The PDK used here is IHP SG13G2 with a modified .lib file: the timing, capacitance and power values were changed, while the .lef, .gds and wire RC files are unchanged. All results below are for the modified .lib, and differ from what the original PDK gives.

--- src/rtl/cache_key_cam_ctrl_if.sv ---
// Control-stream and lookup bundle for cache_key_cam_ctrl.
// Master drives configuration beats and keys; slave is the CAM controller.
interface cache_key_cam_ctrl_if #(
    parameter int C_AXIS_DATA_WIDTH  = 256,
    parameter int C_AXIS_TUSER_WIDTH = 128,
    parameter int KEY_WIDTH          = 32,
    parameter int ADDR_W             = 5
);
    logic [C_AXIS_DATA_WIDTH-1:0]   ctrl_s_axis_tdata;
    logic [C_AXIS_TUSER_WIDTH-1:0]  ctrl_s_axis_tuser;
    logic [C_AXIS_DATA_WIDTH/8-1:0] ctrl_s_axis_tkeep;
    logic                           ctrl_s_axis_tvalid;
    logic                           ctrl_s_axis_tlast;
    logic                           ctrl_s_axis_tready;
    logic [KEY_WIDTH-1:0]           i_key;
    logic                           i_key_valid;
    logic                           o_lookup_valid;
    logic                           o_lookup_hit;
    logic [ADDR_W-1:0]              o_lookup_addr;
    logic [ADDR_W:0]                o_entry_count;
    logic                           o_cfg_drop;

    modport master (
        output ctrl_s_axis_tdata, ctrl_s_axis_tuser, ctrl_s_axis_tkeep,
               ctrl_s_axis_tvalid, ctrl_s_axis_tlast, i_key, i_key_valid,
        input  ctrl_s_axis_tready, o_lookup_valid, o_lookup_hit,
               o_lookup_addr, o_entry_count, o_cfg_drop
    );

    modport slave (
        input  ctrl_s_axis_tdata, ctrl_s_axis_tuser, ctrl_s_axis_tkeep,
               ctrl_s_axis_tvalid, ctrl_s_axis_tlast, i_key, i_key_valid,
        output ctrl_s_axis_tready, o_lookup_valid, o_lookup_hit,
               o_lookup_addr, o_entry_count, o_cfg_drop
    );
endinterface

--- src/rtl/cache_key_cam_ctrl.sv ---
// Ternary key CAM with single-beat in-band configuration and a 2-cycle lookup pipe.
// Optional macro CACHE_CAM_DELETE_EN enables the delete opcode on OP_BIT.
module cache_key_cam_ctrl #(
    parameter int C_AXIS_DATA_WIDTH  = 256,
    parameter int C_AXIS_TUSER_WIDTH = 128,
    parameter int KEY_WIDTH          = 32,
    parameter int DEPTH              = 32,
    parameter int ADDR_W             = $clog2(DEPTH),
    parameter int KEY_OFFSET         = 88,
    parameter int MASK_OFFSET        = 120,
    parameter int ADDR_OFFSET        = 152,
    parameter int OP_BIT             = 160,
    parameter int AUTO_ADDR          = 0
) (
    input logic                 axis_clk,
    input logic                 aresetn,
    cache_key_cam_ctrl_if.slave bus
);
    localparam logic [0:0] S_IDLE  = 1'b0;
    localparam logic [0:0] S_FLUSH = 1'b1;

    localparam logic [ADDR_W:0]   CNT_ONE = (ADDR_W+1)'(1);
    localparam logic [ADDR_W:0]   CNT_MAX = (ADDR_W+1)'(DEPTH);
    localparam logic [ADDR_W-1:0] PTR_ONE = ADDR_W'(1);

    logic [0:0]           state_q, state_d;
    logic                 cap_d, drop_d, drop_q;
    logic                 cap_valid_q, cap_del_q;
    logic [KEY_WIDTH-1:0] cap_key_q, cap_mask_q;
    logic [ADDR_W-1:0]    cap_addr_q, cap_addr_d;
    logic [ADDR_W-1:0]    wr_ptr_q, wr_ptr_d;
    logic                 beat_del;

    logic [KEY_WIDTH-1:0] key_q  [DEPTH];
    logic [KEY_WIDTH-1:0] mask_q [DEPTH];
    logic [DEPTH-1:0]     vld_q;
    logic [ADDR_W:0]      cnt_q, cnt_d;

    logic [KEY_WIDTH-1:0] s0_key_q;
    logic                 s0_vld_q;
    logic [DEPTH-1:0]     match;
    logic                 hit_d;
    logic [ADDR_W-1:0]    addr_d;
    logic                 res_vld_q, res_hit_q;
    logic [ADDR_W-1:0]    res_addr_q;

`ifdef CACHE_CAM_DELETE_EN
    assign beat_del = bus.ctrl_s_axis_tdata[OP_BIT];
`else
    assign beat_del = 1'b0;
`endif

    always_comb begin
        state_d = state_q;
        cap_d   = 1'b0;
        drop_d  = 1'b0;
        case (state_q)
            S_IDLE: begin
                if (bus.ctrl_s_axis_tvalid) begin
                    if (bus.ctrl_s_axis_tlast) begin
                        cap_d = 1'b1;
                    end else begin
                        drop_d  = 1'b1;
                        state_d = S_FLUSH;
                    end
                end
            end
            S_FLUSH: begin
                if (bus.ctrl_s_axis_tvalid && bus.ctrl_s_axis_tlast) state_d = S_IDLE;
            end
            default: state_d = S_IDLE;
        endcase
    end

    // Auto-addressed writes claim the pointer at capture; deletes always use the field.
    always_comb begin
        cap_addr_d = bus.ctrl_s_axis_tdata[ADDR_OFFSET +: ADDR_W];
        wr_ptr_d   = wr_ptr_q;
        if ((AUTO_ADDR != 0) && !beat_del) begin
            cap_addr_d = wr_ptr_q;
            if (cap_d) wr_ptr_d = wr_ptr_q + PTR_ONE;
        end
    end

    always_comb begin
        cnt_d = cnt_q;
        if (cap_valid_q) begin
            if (cap_del_q) begin
                if (vld_q[cap_addr_q] && (cnt_q != '0)) cnt_d = cnt_q - CNT_ONE;
            end else if (!vld_q[cap_addr_q] && (cnt_q != CNT_MAX)) begin
                cnt_d = cnt_q + CNT_ONE;
            end
        end
    end

    always_comb begin
        match = '0;
        for (int i = 0; i < DEPTH; i++) begin
            match[i] = vld_q[i] && (((s0_key_q ^ key_q[i]) & ~mask_q[i]) == '0);
        end
    end

    always_comb begin
        hit_d  = s0_vld_q && (|match);
        addr_d = '0;
        for (int i = DEPTH - 1; i >= 0; i--) begin
            if (s0_vld_q && match[i]) addr_d = ADDR_W'(i);
        end
    end

    always_ff @(posedge axis_clk or negedge aresetn) begin
        if (!aresetn) begin
            state_q     <= S_IDLE;
            drop_q      <= 1'b0;
            cap_valid_q <= 1'b0;
            cap_del_q   <= 1'b0;
            cap_key_q   <= '0;
            cap_mask_q  <= '0;
            cap_addr_q  <= '0;
            wr_ptr_q    <= '0;
        end else begin
            state_q     <= state_d;
            drop_q      <= drop_d;
            cap_valid_q <= cap_d;
            wr_ptr_q    <= wr_ptr_d;
            if (cap_d) begin
                cap_del_q  <= beat_del;
                cap_key_q  <= bus.ctrl_s_axis_tdata[KEY_OFFSET +: KEY_WIDTH];
                cap_mask_q <= bus.ctrl_s_axis_tdata[MASK_OFFSET +: KEY_WIDTH];
                cap_addr_q <= cap_addr_d;
            end
        end
    end

    always_ff @(posedge axis_clk or negedge aresetn) begin
        if (!aresetn) begin
            for (int i = 0; i < DEPTH; i++) begin
                key_q[i]  <= '0;
                mask_q[i] <= '0;
            end
            vld_q <= '0;
            cnt_q <= '0;
        end else begin
            cnt_q <= cnt_d;
            if (cap_valid_q) begin
                if (cap_del_q) begin
                    vld_q[cap_addr_q] <= 1'b0;
                end else begin
                    key_q[cap_addr_q]  <= cap_key_q;
                    mask_q[cap_addr_q] <= cap_mask_q;
                    vld_q[cap_addr_q]  <= 1'b1;
                end
            end
        end
    end

    always_ff @(posedge axis_clk or negedge aresetn) begin
        if (!aresetn) begin
            s0_key_q   <= '0;
            s0_vld_q   <= 1'b0;
            res_vld_q  <= 1'b0;
            res_hit_q  <= 1'b0;
            res_addr_q <= '0;
        end else begin
            s0_key_q   <= bus.i_key;
            s0_vld_q   <= bus.i_key_valid;
            res_vld_q  <= s0_vld_q;
            res_hit_q  <= hit_d;
            res_addr_q <= addr_d;
        end
    end

    assign bus.ctrl_s_axis_tready = 1'b1;
    assign bus.o_lookup_valid     = res_vld_q;
    assign bus.o_lookup_hit       = res_hit_q;
    assign bus.o_lookup_addr      = res_addr_q;
    assign bus.o_entry_count      = cnt_q;
    assign bus.o_cfg_drop         = drop_q;
endmodule

--- src/flat_wrapper.sv ---
// flat-port wrapper written by rule: the top's interface ports become plain ports
module cache_key_cam_ctrl_flat 
#(
    parameter int C_AXIS_DATA_WIDTH  = 256,
    parameter int C_AXIS_TUSER_WIDTH = 128,
    parameter int KEY_WIDTH          = 32,
    parameter int DEPTH              = 32,
    parameter int ADDR_W             = $clog2(DEPTH),
    parameter int KEY_OFFSET         = 88,
    parameter int MASK_OFFSET        = 120,
    parameter int ADDR_OFFSET        = 152,
    parameter int OP_BIT             = 160,
    parameter int AUTO_ADDR          = 0
)
  (axis_clk, aresetn, bus_ctrl_s_axis_tdata, bus_ctrl_s_axis_tuser, bus_ctrl_s_axis_tkeep, bus_ctrl_s_axis_tvalid, bus_ctrl_s_axis_tlast, bus_i_key, bus_i_key_valid, bus_ctrl_s_axis_tready, bus_o_lookup_valid, bus_o_lookup_hit, bus_o_lookup_addr, bus_o_entry_count, bus_o_cfg_drop);
  cache_key_cam_ctrl_if #(.C_AXIS_DATA_WIDTH(C_AXIS_DATA_WIDTH), .C_AXIS_TUSER_WIDTH(C_AXIS_TUSER_WIDTH), .KEY_WIDTH(KEY_WIDTH), .ADDR_W(ADDR_W)) bus_i ();
  input logic axis_clk;
  input logic aresetn;
  input wire logic [$bits(bus_i.ctrl_s_axis_tdata)-1:0] bus_ctrl_s_axis_tdata;
  input wire logic [$bits(bus_i.ctrl_s_axis_tuser)-1:0] bus_ctrl_s_axis_tuser;
  input wire logic [$bits(bus_i.ctrl_s_axis_tkeep)-1:0] bus_ctrl_s_axis_tkeep;
  input wire logic [$bits(bus_i.ctrl_s_axis_tvalid)-1:0] bus_ctrl_s_axis_tvalid;
  input wire logic [$bits(bus_i.ctrl_s_axis_tlast)-1:0] bus_ctrl_s_axis_tlast;
  input wire logic [$bits(bus_i.i_key)-1:0] bus_i_key;
  input wire logic [$bits(bus_i.i_key_valid)-1:0] bus_i_key_valid;
  output wire logic [$bits(bus_i.ctrl_s_axis_tready)-1:0] bus_ctrl_s_axis_tready;
  output wire logic [$bits(bus_i.o_lookup_valid)-1:0] bus_o_lookup_valid;
  output wire logic [$bits(bus_i.o_lookup_hit)-1:0] bus_o_lookup_hit;
  output wire logic [$bits(bus_i.o_lookup_addr)-1:0] bus_o_lookup_addr;
  output wire logic [$bits(bus_i.o_entry_count)-1:0] bus_o_entry_count;
  output wire logic [$bits(bus_i.o_cfg_drop)-1:0] bus_o_cfg_drop;
  assign bus_i.ctrl_s_axis_tdata = bus_ctrl_s_axis_tdata;
  assign bus_i.ctrl_s_axis_tuser = bus_ctrl_s_axis_tuser;
  assign bus_i.ctrl_s_axis_tkeep = bus_ctrl_s_axis_tkeep;
  assign bus_i.ctrl_s_axis_tvalid = bus_ctrl_s_axis_tvalid;
  assign bus_i.ctrl_s_axis_tlast = bus_ctrl_s_axis_tlast;
  assign bus_i.i_key = bus_i_key;
  assign bus_i.i_key_valid = bus_i_key_valid;
  assign bus_ctrl_s_axis_tready = bus_i.ctrl_s_axis_tready;
  assign bus_o_lookup_valid = bus_i.o_lookup_valid;
  assign bus_o_lookup_hit = bus_i.o_lookup_hit;
  assign bus_o_lookup_addr = bus_i.o_lookup_addr;
  assign bus_o_entry_count = bus_i.o_entry_count;
  assign bus_o_cfg_drop = bus_i.o_cfg_drop;
  cache_key_cam_ctrl #(.C_AXIS_DATA_WIDTH(C_AXIS_DATA_WIDTH), .C_AXIS_TUSER_WIDTH(C_AXIS_TUSER_WIDTH), .KEY_WIDTH(KEY_WIDTH), .DEPTH(DEPTH), .ADDR_W(ADDR_W), .KEY_OFFSET(KEY_OFFSET), .MASK_OFFSET(MASK_OFFSET), .ADDR_OFFSET(ADDR_OFFSET), .OP_BIT(OP_BIT), .AUTO_ADDR(AUTO_ADDR)) u_core (.axis_clk(axis_clk), .aresetn(aresetn), .bus(bus_i));
endmodule
--- config.mk ---
export PLATFORM = ihp-sg13g2
export DESIGN_NAME = cache_key_cam_ctrl_flat
export DESIGN_NICKNAME = d
export VERILOG_FILES = /design/src/rtl/cache_key_cam_ctrl_if.sv /design/src/rtl/cache_key_cam_ctrl.sv /design/src/flat_wrapper.sv
export SDC_FILE = /design/constraint.sdc
export NUM_CORES = 2
export LEC_CHECK = 0
export ABC_AREA = 1
export BUFFER_PORTS_ARGS = -buffer_cell sg13g2_buf_2
export CORE_MARGIN = 22
export CORE_UTILIZATION = 23
export CTS_CLUSTER_SIZE = 5
export DETAILED_ROUTE_END_ITERATION = 7
export GPL_TIMING_DRIVEN = 0
export LIB_FILES = /design/modified/sg13g2_stdcell_typ_1p20V_25C.lib
export SETUP_SLACK_MARGIN = 0.02
export SLEW_MARGIN = 20
export SYNTH_ARGS = -nofsm -noshare
export SYNTH_HDL_FRONTEND = slang
export SYNTH_SLANG_ARGS = --single-unit
--- constraint.sdc ---
create_clock -name axis_clk -period 2.2 [get_ports axis_clk]
set_clock_uncertainty 0.1 [all_clocks]
set_input_delay 0.22 -clock axis_clk [delete_from_list [all_inputs] [get_ports axis_clk]]
set_output_delay 0.22 -clock axis_clk [all_outputs]
set_load 0.05 [all_outputs]
--- ihp-sg13g2_excerpts/config.mk ---
# From ihp-sg13g2/config.mk (excerpt)
# A value set with ?= is a default, which the design's own settings replace.
export DONT_USE_CELLS += \
sg13g2_lgcp_1 \
sg13g2_sighold \
sg13g2_slgcp_1 \
sg13g2_dfrbp_2
export IO_PLACER_V ?= Metal2
export IO_PLACER_H ?= Metal3
export CORE_MARGIN ?= 17.5
export PLACE_DENSITY ?= 0.65
export MIN_ROUTING_LAYER    ?= Metal2
export MAX_ROUTING_LAYER    ?= Metal5
--- ihp-sg13g2_excerpts/tech.lef ---
# From ihp-sg13g2/lef/sg13g2_tech.lef (excerpt)
LAYER Metal2
  TYPE ROUTING ;
  DIRECTION VERTICAL ;
  PITCH 0.48 ;
  WIDTH 0.20 ;
END Metal2
LAYER Metal3
  TYPE ROUTING ;
  DIRECTION HORIZONTAL ;
  PITCH 0.42 ;
  WIDTH 0.20 ;
END Metal3
LAYER Metal4
  TYPE ROUTING ;
  DIRECTION VERTICAL ;
  PITCH 0.48 ;
  WIDTH 0.20 ;
END Metal4
LAYER Metal5
  TYPE ROUTING ;
  DIRECTION HORIZONTAL ;
  PITCH 0.42 ;
  WIDTH 0.20 ;
END Metal5
# From ihp-sg13g2/lef/sg13g2_stdcell.lef (excerpt)
SITE CoreSite
  CLASS CORE ;
  SIZE 0.48 BY 3.78 ;
END CoreSite
--- ihp-sg13g2_excerpts/setRC.tcl ---
# From ihp-sg13g2/setRC.tcl (excerpt)
# Resistance in kohm and capacitance in pF, per um of wire. Final timing uses extracted values instead.
set_layer_rc -layer Metal2 -resistance 2.53519E-03 -capacitance 1.69121E-04
set_layer_rc -layer Metal3 -resistance 1.54329E-03 -capacitance 1.82832E-04
set_layer_rc -layer Metal4 -resistance 6.31424E-04 -capacitance 1.66454E-04
set_layer_rc -layer Metal5 -resistance 6.84051E-04 -capacitance 8.57431E-05
set_wire_rc -signal -resistance 2.07259E-03 -capacitance 1.73072E-04
set_wire_rc -clock -resistance 2.48603E-03 -capacitance 1.44812E-04
--- ihp-sg13g2_excerpts/modified/cells.lib ---
/* Modified .lib (not the original IHP SG13G2 values) */
/* Excerpt of the modified library that the flow read. Cells: for some kinds of gate, the type with
   the most instances after synthesis. Some cells of the worst setup path after synthesis are
   included. Delay tables are given for some arcs of that path, cut to the rows and columns near its
   slews and loads. The other tables are samples, cut to their first index points. Everything else
   is left out. */
/* /design/modified/sg13g2_stdcell_typ_1p20V_25C.lib (modified) */
library (sg13g2_stdcell_typ_1p20V_25C) {
  delay_model : table_lookup;
  capacitive_load_unit (1,pf);
  leakage_power_unit : "1pW";
  time_unit : "1ns";
  voltage_unit : "1V";
  input_threshold_pct_fall : 50;
  input_threshold_pct_rise : 50;
  nom_voltage : 1.2;
  output_threshold_pct_fall : 50;
  output_threshold_pct_rise : 50;
  slew_lower_threshold_pct_fall : 20;
  slew_lower_threshold_pct_rise : 20;
  slew_upper_threshold_pct_fall : 80;
  slew_upper_threshold_pct_rise : 80;
  power_lut_template (POWER_7x7ds1) {
    variable_1 : input_transition_time;
    variable_2 : total_output_net_capacitance;
  }
  lu_table_template (TIMING_DELAY_7x7ds1) {
    variable_1 : input_net_transition;
    variable_2 : total_output_net_capacitance;
  }
  power_lut_template (passive_POWER_7x1ds1) {
    variable_1 : input_transition_time;
  }
  cell (sg13g2_a21oi_1) {
    area : 9.072;
    cell_leakage_power : 211.782;
    pin (Y) {
      direction : "output";
      function : "!((A1*A2)+B1)";
      max_capacitance : 0.3;
      timing () {
        related_pin : "A1";
        timing_sense : negative_unate;
        timing_type : combinational;
        cell_rise (TIMING_DELAY_7x7ds1) {
          index_1 ("0.0186, 0.0966");
          index_2 ("0.001, 0.0234, 0.039");
          values ( \
            "0.0764636, 0.291286, 0.43804", \
            "0.118416, 0.344194, 0.491639" \
          );
        }
      }
    }
    pin (A1) {
      direction : "input";
      capacitance : 0.00403865;
    }
    pin (A2) {
      direction : "input";
      capacitance : 0.00408632;
    }
    pin (B1) {
      direction : "input";
      capacitance : 0.00385691;
    }
  }
  cell (sg13g2_and4_1) {
    area : 14.5152;
    cell_leakage_power : 305.337;
    pin (X) {
      direction : "output";
      function : "(A*B*C*D)";
      max_capacitance : 0.3;
      timing () {
        related_pin : "A";
        timing_sense : positive_unate;
        timing_type : combinational;
        cell_rise (TIMING_DELAY_7x7ds1) {
          index_1 ("0.0186, 0.0966, 0.174");
          index_2 ("0.001, 0.0234");
          values ( \
            "0.114921, 0.198617", \
            "0.145299, 0.229687", \
            "0.170109, 0.255424" \
          );
        }
      }
    }
    pin (A) {
      direction : "input";
      capacitance : 0.00263044;
    }
    pin (B) {
      direction : "input";
      capacitance : 0.00277033;
    }
    pin (C) {
      direction : "input";
      capacitance : 0.00276522;
    }
    pin (D) {
      direction : "input";
      capacitance : 0.00277406;
    }
  }
  cell (sg13g2_buf_1) {
    area : 7.2576;
    cell_leakage_power : 159.96;
    pin (X) {
      direction : "output";
      function : "A";
      max_capacitance : 0.3;
    }
    pin (A) {
      direction : "input";
      capacitance : 0.00276134;
    }
  }
  cell (sg13g2_buf_16) {
    area : 45.36;
    pin (X) {
      direction : "output";
      function : "A";
      max_capacitance : 4.8;
      timing () {
        related_pin : "A";
        timing_sense : positive_unate;
        timing_type : combinational;
        cell_fall (TIMING_DELAY_7x7ds1) {
          index_1 ("0.0186, 0.0966, 0.174");
          index_2 ("0.001, 0.3744");
          values ( \
            "0.0681727, 0.139925", \
            "0.10817, 0.181319", \
            "0.134726, 0.210081" \
          );
        }
      }
    }
    pin (A) {
      direction : "input";
      capacitance : 0.0208009;
    }
  }
  cell (sg13g2_dfrbpq_1) {
    area : 48.9888;
    cell_leakage_power : 495.201;
    pin (Q) {
      direction : "output";
      function : "IQ";
      max_capacitance : 0.3;
      timing () {
        related_pin : "CLK";
        timing_sense : non_unate;
        timing_type : rising_edge;
        cell_fall (TIMING_DELAY_7x7ds1) {
          index_1 ("0.0186, 0.0966");
          index_2 ("0.001, 0.0234");
          values ( \
            "0.195942, 0.26558", \
            "0.243705, 0.313503" \
          );
        }
      }
    }
    pin (CLK) {
      direction : "input";
      capacitance : 0.00335131;
      internal_power () {
        rise_power (passive_POWER_7x1ds1) {
          index_1 ("0.0186, 0.0966, 0.174");
          values ( \
            "0.0225355, 0.0217474, 0.0218013" \
          );
        }
      }
    }
    pin (D) {
      direction : "input";
      capacitance : 0.00171774;
    }
    pin (RESET_B) {
      direction : "input";
      capacitance : 0.00615486;
    }
    ff (IQ,IQN) {
      clear : "RESET_B'";
      clocked_on : "CLK";
      next_state : "D";
    }
  }
  cell (sg13g2_inv_1) {
    area : 5.4432;
    cell_leakage_power : 68.6735;
    pin (Y) {
      direction : "output";
      function : "!(A)";
      max_capacitance : 0.3;
    }
    pin (A) {
      direction : "input";
      capacitance : 0.00424383;
    }
  }
  cell (sg13g2_inv_8) {
    area : 18.144;
    pin (Y) {
      direction : "output";
      function : "!(A)";
      max_capacitance : 2.4;
      timing () {
        related_pin : "A";
        timing_sense : negative_unate;
        timing_type : combinational;
        cell_rise (TIMING_DELAY_7x7ds1) {
          index_1 ("0.0186, 0.0966");
          index_2 ("0.001, 0.1872");
          values ( \
            "0.0158417, 0.0820891", \
            "0.0291481, 0.123205" \
          );
        }
      }
    }
    pin (A) {
      direction : "input";
      capacitance : 0.033227;
    }
  }
  cell (sg13g2_mux2_1) {
    area : 18.144;
    cell_leakage_power : 246.339;
    pin (X) {
      direction : "output";
      function : "(!S*A0)+(S*A1)";
      max_capacitance : 0.3;
      timing () {
        related_pin : "A0";
        timing_sense : positive_unate;
        timing_type : combinational;
        cell_rise (TIMING_DELAY_7x7ds1) {
          index_1 ("0.0186, 0.0966");
          index_2 ("0.001, 0.0234, 0.039");
          values ( \
            "0.0754296, 0.142855, 0.185236", \
            "0.109336, 0.177079, 0.219553" \
          );
        }
      }
    }
    pin (A0) {
      direction : "input";
      capacitance : 0.00397619;
    }
    pin (A1) {
      direction : "input";
      capacitance : 0.00412499;
    }
    pin (S) {
      direction : "input";
      capacitance : 0.00722194;
    }
  }
  cell (sg13g2_nand2_1) {
    area : 7.2576;
    cell_leakage_power : 125.118;
    pin (Y) {
      direction : "output";
      function : "!(A*B)";
      max_capacitance : 0.3;
      internal_power () {
        related_pin : "B";
        rise_power (POWER_7x7ds1) {
          index_1 ("0.0186, 0.0966");
          index_2 ("0.001, 0.0234, 0.039");
          values ( \
            "0.00214833, 0.00231082, 0.00228364", \
            "0.00198032, 0.00216089, 0.00216662" \
          );
        }
      }
    }
    pin (A) {
      direction : "input";
      capacitance : 0.00331882;
    }
    pin (B) {
      direction : "input";
      capacitance : 0.00342484;
    }
  }
  cell (sg13g2_nand2_2) {
    area : 10.8864;
    pin (Y) {
      direction : "output";
      function : "!(A*B)";
      max_capacitance : 0.6;
      timing () {
        related_pin : "A";
        timing_sense : negative_unate;
        timing_type : combinational;
        cell_fall (TIMING_DELAY_7x7ds1) {
          index_1 ("0.0186, 0.0966");
          index_2 ("0.001, 0.0468");
          values ( \
            "0.0258159, 0.119493", \
            "0.0452577, 0.157993" \
          );
        }
      }
    }
    pin (A) {
      direction : "input";
      capacitance : 0.00643036;
    }
    pin (B) {
      direction : "input";
      capacitance : 0.0065701;
    }
  }
  cell (sg13g2_nor2_1) {
    area : 7.2576;
    cell_leakage_power : 114.434;
    pin (Y) {
      direction : "output";
      function : "!(A+B)";
      max_capacitance : 0.3;
    }
    pin (A) {
      direction : "input";
      capacitance : 0.00434817;
    }
    pin (B) {
      direction : "input";
      capacitance : 0.00417426;
    }
  }
  cell (sg13g2_nor2_2) {
    area : 10.8864;
    pin (Y) {
      direction : "output";
      function : "!(A+B)";
      max_capacitance : 0.3;
      timing () {
        related_pin : "B";
        timing_sense : negative_unate;
        timing_type : combinational;
        cell_rise (TIMING_DELAY_7x7ds1) {
          index_1 ("0.0186, 0.0966");
          index_2 ("0.001, 0.0234");
          values ( \
            "0.0288866, 0.092365", \
            "0.047974, 0.123915" \
          );
        }
      }
    }
    pin (A) {
      direction : "input";
      capacitance : 0.00829875;
    }
    pin (B) {
      direction : "input";
      capacitance : 0.00801418;
    }
  }
  cell (sg13g2_o21ai_1) {
    area : 9.072;
    cell_leakage_power : 136.771;
    pin (Y) {
      direction : "output";
      function : "!((A1+A2)*B1)";
      max_capacitance : 0.3;
      timing () {
        related_pin : "A1";
        timing_sense : negative_unate;
        timing_type : combinational;
        cell_rise (TIMING_DELAY_7x7ds1) {
          index_1 ("0.0186, 0.0966, 0.174");
          index_2 ("0.001, 0.0234");
          values ( \
            "0.101599, 0.339913", \
            "0.144929, 0.389169", \
            "0.173104, 0.431323" \
          );
        }
      }
      internal_power () {
        related_pin : "B1";
        rise_power (POWER_7x7ds1) {
          index_1 ("0.0186, 0.0966");
          index_2 ("0.001, 0.0234");
          values ( \
            "0.00207137, 0.00269951", \
            "0.00188378, 0.00241082" \
          );
        }
      }
    }
    pin (A1) {
      direction : "input";
      capacitance : 0.00387728;
    }
    pin (A2) {
      direction : "input";
      capacitance : 0.00384169;
    }
    pin (B1) {
      direction : "input";
      capacitance : 0.00369107;
    }
  }
  cell (sg13g2_or4_1) {
    area : 14.5152;
    cell_leakage_power : 230.843;
    pin (X) {
      direction : "output";
      function : "(A+B+C+D)";
      max_capacitance : 0.3;
      timing () {
        related_pin : "A";
        timing_sense : positive_unate;
        timing_type : combinational;
        cell_rise (TIMING_DELAY_7x7ds1) {
          index_1 ("0.0186, 0.0966, 0.174");
          index_2 ("0.001, 0.0234");
          values ( \
            "0.097272, 0.197555", \
            "0.159307, 0.25937", \
            "0.202175, 0.304016" \
          );
        }
      }
    }
    pin (A) {
      direction : "input";
      capacitance : 0.00289839;
    }
    pin (B) {
      direction : "input";
      capacitance : 0.00279681;
    }
    pin (C) {
      direction : "input";
      capacitance : 0.00276012;
    }
    pin (D) {
      direction : "input";
      capacitance : 0.00266816;
    }
  }
  cell (sg13g2_tiehi) {
    area : 7.2576;
    cell_leakage_power : 90.0025;
    pin (L_HI) {
      direction : "output";
      function : "1";
    }
  }
  cell (sg13g2_xnor2_1) {
    area : 14.5152;
    cell_leakage_power : 200.61;
    pin (Y) {
      direction : "output";
      function : "!(A^B)";
      max_capacitance : 0.3;
      timing () {
        related_pin : "A";
        timing_sense : non_unate;
        timing_type : combinational;
        cell_rise (TIMING_DELAY_7x7ds1) {
          index_1 ("0.0186, 0.0966, 0.174");
          index_2 ("0.001, 0.0234");
          values ( \
            "0.0603797, 0.206921", \
            "0.090951, 0.242627", \
            "0.109942, 0.273467" \
          );
        }
      }
    }
    pin (A) {
      direction : "input";
      capacitance : 0.00674615;
    }
    pin (B) {
      direction : "input";
      capacitance : 0.00610597;
    }
  }
}
(results with the modified .lib)
; Cells and area after synthesis, for the excerpt's cell types
[synth_cells_by_type]
columns = lib_cell, count, total_area_um2
row1 = nand2_1, 2890, 20974.5
row2 = o21ai_1, 2369, 21491.6
row3 = dfrbpq_1, 2198, 107677.4
row4 = buf_1, 595, 4318.3
row5 = xnor2_1, 262, 3803.0
row6 = inv_1, 246, 1339.0
row7 = nor2_1, 205, 1487.8
row8 = a21oi_1, 177, 1605.7
row9 = nand2_2, 40, 435.5
row10 = buf_16, 37, 1678.3
row11 = inv_8, 24, 435.5
row12 = and4_1, 7, 101.6
row13 = nor2_2, 6, 65.3
row14 = mux2_1, 1, 18.1
row15 = or4_1, 1, 14.5
row16 = tiehi, 1, 7.3
row17 = other types (21), 1902, 21360.9
row18 = all cells, 10961, 186814.3

; Worst setup path after synthesis, arc by arc
; Ideal clock, no wire load.
[synth_path_start]
kind = register to register
launch_clk_at_ns = 0.0000
[synth_path_arcs]
columns = lib_cell, pins, edge_in_out, input_slew_ns, load_cap_pF, arc_delay_ns, t_out_ns
row1 = dfrbpq_1, CLK to Q, rise to fall, 0.0000, 0.0204, 0.2450, 0.2450
row2 = buf_16, A to X, fall to fall, 0.0892, 0.0560, 0.1151, 0.3601
row3 = inv_8, A to Y, fall to rise, 0.0309, 0.0248, 0.0270, 0.3871
row4 = buf_16, A to X, rise to rise, 0.0218, 0.0402, 0.0705, 0.4576
row5 = nand2b_1, B to Y, rise to fall, 0.0260, 0.0033, 0.0464, 0.5040
row6 = nand3b_1, B to Y, fall to rise, 0.0332, 0.0036, 0.0391, 0.5431
row7 = nand2_1, B to Y, rise to fall, 0.0356, 0.0078, 0.0647, 0.6078
row8 = nor2_2, B to Y, fall to rise, 0.0543, 0.0036, 0.0455, 0.6533
row9 = nand2_1, B to Y, rise to fall, 0.0369, 0.0078, 0.0651, 0.7184
row10 = nor2_2, B to Y, fall to rise, 0.0560, 0.0033, 0.0451, 0.7635
row11 = nor2b_1, B_N to Y, rise to rise, 0.0362, 0.0092, 0.1183, 0.8818
row12 = nand2_2, A to Y, rise to fall, 0.0880, 0.0063, 0.0560, 0.9378
row13 = [19 not listed], -, -, -, -, -, -
row14 = nand2_2, A to Y, rise to fall, 0.0302, 0.0063, 0.0399, 1.6568
row15 = nand2_2, A to Y, fall to rise, 0.0312, 0.0065, 0.0297, 1.6865
row16 = nand2_2, A to Y, rise to fall, 0.0304, 0.0063, 0.0400, 1.7265
row17 = nand2_2, A to Y, fall to rise, 0.0312, 0.0065, 0.0297, 1.7562
row18 = nand2_2, A to Y, rise to fall, 0.0326, 0.0063, 0.0406, 1.7968
row19 = nand2_2, A to Y, fall to rise, 0.0320, 0.0065, 0.0299, 1.8266
row20 = nand2_2, A to Y, rise to fall, 0.0326, 0.0063, 0.0406, 1.8672
row21 = nand2_2, A to Y, fall to rise, 0.0319, 0.0065, 0.0299, 1.8971
row22 = nand2_2, A to Y, rise to fall, 0.0326, 0.0063, 0.0406, 1.9377
row23 = nand2_2, A to Y, fall to rise, 0.0319, 0.0065, 0.0299, 1.9676
row24 = nand2_2, A to Y, rise to fall, 0.0302, 0.0082, 0.0440, 2.0115
row25 = inv_2, A to Y, fall to rise, 0.0362, 0.0017, 0.0219, 2.0334
[synth_capture]
arrival_time_ns = 2.0334
required_time_ns = 1.9555
path_slack_ns = -0.0779

(results with the modified .lib)
==> impl_results.md <==
- Outcome: complete, but fails checks
- Failing checks: fanout limit, setup timing
- Max cap viols: 0
- WP data required: 2.47 ns
- DRT Metal2 WL: 283,000 um
- Via density: 7.62
- Final Hold Fails: 0
- Post-DR wirelength/cell: 56.0 um
- Yosys top cell by area: dfrbpq_1
- CP Launch Type: flop
- Share of layout cells above drive strength 1: 0.138
- Dpl ws: -4.04 ns
- Post-placement cell count: 12,300
- Crit path max-delay family: compound AO/OA/AOI/OAI gates
- CTS buffer count: 513
- 1st-pass router iterations: 5
- Metal3 routed WL: 329,000 um
- Vias in the first global route: 91,500
- Tcrit/Tclk final: 1.55
- Final net count: 13,600
- Hold Crit Depth: 2
- Worst skew pair latency: 0.55 ns
- Worst reg-to-reg path cell count: 15
- Worst hold path class: primary input to flop
- Synth Warn #: 1
- Maximum fanout along the worst path: 5
- Die X: 945 um
- Flops & latches, synth: 2,198
- Final Worst Setup Slack: -1.22 ns
- Via count: 100,000
- DP HPWL: 562,000 um
- Max-fanout violation count: 2
- Slowest CP cell: a221oi_1
- Arr. time, crit path: 3.69 ns
- Crit. path cell count: 15
- Reg clk slew, reported paths: 0.03 ns
- Syn Nets: 11,400
- Crit-path max cell delay: 0.74 ns
- Die Y: 945 um
- CP Class: flop to flop
- LEAKAGE: 57,900 nW
- CTS Sinks: 2,198
- Largest net degree at the start of global routing: 9
- Metal4 WL: 101,000 um
- Seq/Total Area, Yosys: 0.576
- Global Route Usage Sum: 0.101
- # port buffers: 119
- Tot Pwr: 229 mW
- Core ar.: 811,000 um^2
- Final core utilization: 0.287
- Fin cells: 13,200
- Die area: 893,000 um^2
- Filler cells: 52,700
- Distinct cell type count after synthesis: 37
- Ports: 468
- Worst path most repeated cell: buf_1
- Area growth, synth to finish: 24.4%
- Initial antenna violation count: 16
- Well Taps: 0
- Final TNS setup: -16.13 ns
- Post-route minimum period: 3.42 ns
- Top cell type's share of synthesized area: 0.576
- Critical path buffer and inverter count: 6
- Synth area leaders: dfrbpq_1 58%, o21ai_1 12%, nand2_1 11%, nand3b_1 4.1%, nand2b_1 3.3%
- # DRC: 0
- Syn Std Cell Area: 187,000 um^2
- H-tree depth: 6
- Worst-margin pin slew: 0.828 ns
- Max rail drop VDD: 47.0 mV
- RSZ-0062 raised after global routing: yes
- CP endpoint kind: flop
- Post-DRT Antenna Nets: 0
- Starting density of the core: 0.230
- DR iter-0 viols: 12,100
- CTS tree: done
- Design area: 232,000 um^2
- Final setup viols: 81
- Routability congestion estimate: 0.513
- # rows: 238
- Max_slew headroom: 0.670
- Pwr dens: 985 nW/um^2
- Final WL: 738,000 um
- Worst-path cell chain: buf_1 > nand2_1 > buf_8 > buf_2 > inv_4 > a221oi_1 > o21ai_1 > nor4_2 > nand4_1 > buf_4 > nor2b_2 > nand2_2 > nor2_2 > buf_1 > xor2_1
- Post-synthesis cell count: 11,000
- Clk buf depth: 4
- Synth Flop Type: dfrbpq_1
- Cell area after placement: 197,000 um^2
- Clk root buf: buf_16
- Overflow after GRT: 0
- Global-route wire length before repair: 956,000 um
- Reg2Reg Setup Slack: -1.22 ns
- Fmax achieved: 0.293 GHz
- Final Max Tran Viols: 0
- Syn avg cell area: 17.0 um^2
- Fin Hold WS: 0.112 ns
-- layout by cell type, fill, tap and decap left out, types with 16 or more instances in the layout --
| cell | instances |
|---|---|
| xnor2_1 | 262 |
| nand2_1 | 2858 |
| nand4_1 | 115 |
| buf_1 | 1344 |
| dfrbpq_2 | 20 |
| buf_4 | 208 |
| nand3_1 | 53 |
| buf_16 | 635 |
| nor4_2 | 17 |
| nor4_1 | 58 |
| buf_2 | 490 |
| dlygate4sd3_1 | 131 |
| nor3_1 | 23 |
| a21oi_1 | 171 |
| nor2b_1 | 16 |
| buf_8 | 267 |
| nand3b_1 | 610 |
| antennanp | 20 |
| inv_8 | 21 |
| nand2_2 | 72 |
| nand2b_2 | 23 |
| dfrbpq_1 | 2178 |
| nor2_1 | 196 |
| inv_1 | 239 |
| o21ai_1 | 2369 |
| nand2b_1 | 671 |
-- cells in the mapped netlist, types with 40 or more instances --
| master | instances |
|---|---|
| dfrbpq_1 | 2198 |
| nand2_1 | 2890 |
| inv_1 | 246 |
| nand3b_1 | 610 |
| buf_1 | 595 |
| nand2b_1 | 675 |
| buf_4 | 56 |
| a21oi_1 | 177 |
| o21ai_1 | 2369 |
| nand3_1 | 53 |
| nor4_1 | 75 |
| buf_8 | 64 |
| xnor2_1 | 262 |
| nand2_2 | 40 |
| nor2_1 | 205 |
| nand4_1 | 115 |
| buf_2 | 144 |
-- path summary, 6_finish.rpt --
check                                                  from                                 endpoint
max                        u_core.cap_addr_q[0]$_DFFE_PN0P_  u_core.bus.o_entry_count[3]$_DFFE_PN0P_
min                                            bus_i_key[0]             u_core.s0_key_q[0]$_DFF_PN0_
max reg2reg                u_core.cap_addr_q[0]$_DFFE_PN0P_  u_core.bus.o_entry_count[3]$_DFFE_PN0P_
min reg2reg                       u_core.s0_vld_q$_DFF_PN0_      u_core.bus.o_lookup_valid$_DFF_PN0_
max in group asynchronous                           aresetn            u_core.key_q[730]$_DFFE_PN0P_
min in group asynchronous                           aresetn           u_core.mask_q[873]$_DFFE_PN0P_
-- report_power, final --
part / internal, mW / switching (mW)
clock: 40.2 / 17.7
combinational: 9.92 / 15.9
sequential: 140 / 4.65
total: 191 / 38.3
-- flip-flops by register name, indices dropped and copies added, names as in the netlist, 5 cells and up --
signal,cells
u_core.bus.o_entry_count,6
u_core.bus.o_lookup_addr,5
u_core.cap_addr_q,5
u_core.cap_key_q,32
u_core.cap_mask_q,32
u_core.key_q,1024
u_core.mask_q,1024
u_core.s0_key_q,32
u_core.vld_q,32
-- final cells by class --
type	instances	area, um^2	area share
plain buffers	887	11700	0.0505
diodes	20	109	0.000468
multi-input cells	7586	68000	0.293
clock buffers	544	23800	0.102
clock inverters	1	7.26	0.0000312
tie cells	1	7.26	0.0000312
inverters	280	2080	0.00895
repair buffers	1644	18900	0.0815
flip-flops and latches	2198	108000	0.463
-- timing repair --
item                       4_1_cts  5_1_grt
hold endpoints to repair       104        3
pin swaps                       89       72
gates resized for setup        936      466
setup endpoints to repair     2341     1310
setup buffers                  142       63
hold buffers                   128        3
-- logic make-up (layout without fill, tap and decap cells) --
kind of cell | count (synthesis) | in the layout | synth area share
DFF | 2198 | 2198 | 0.576
xor gates and xnor gates | 264 | 264 | 0.0205
other | 1 | 21 | 0.0000388
buffers and inverters | 1176 | 3356 | 0.0621
AOI/OAI and AO/OA | 2562 | 2562 | 0.125
muxes | 1 | 1 | 0.0000971
and+or+nand+nor | 4759 | 4759 | 0.216
-- routing by layer --
layer / vias up / global-route usage / share of wire
Metal1: 42500 / - / -
Metal5: - / 0.00982 / 0.034
Metal4: 868 / 0.0273 / 0.14
Metal3: 7685 / 0.166 / 0.45
Metal2: 49200 / 0.205 / 0.38
Power figures use the tool's default switching activity.
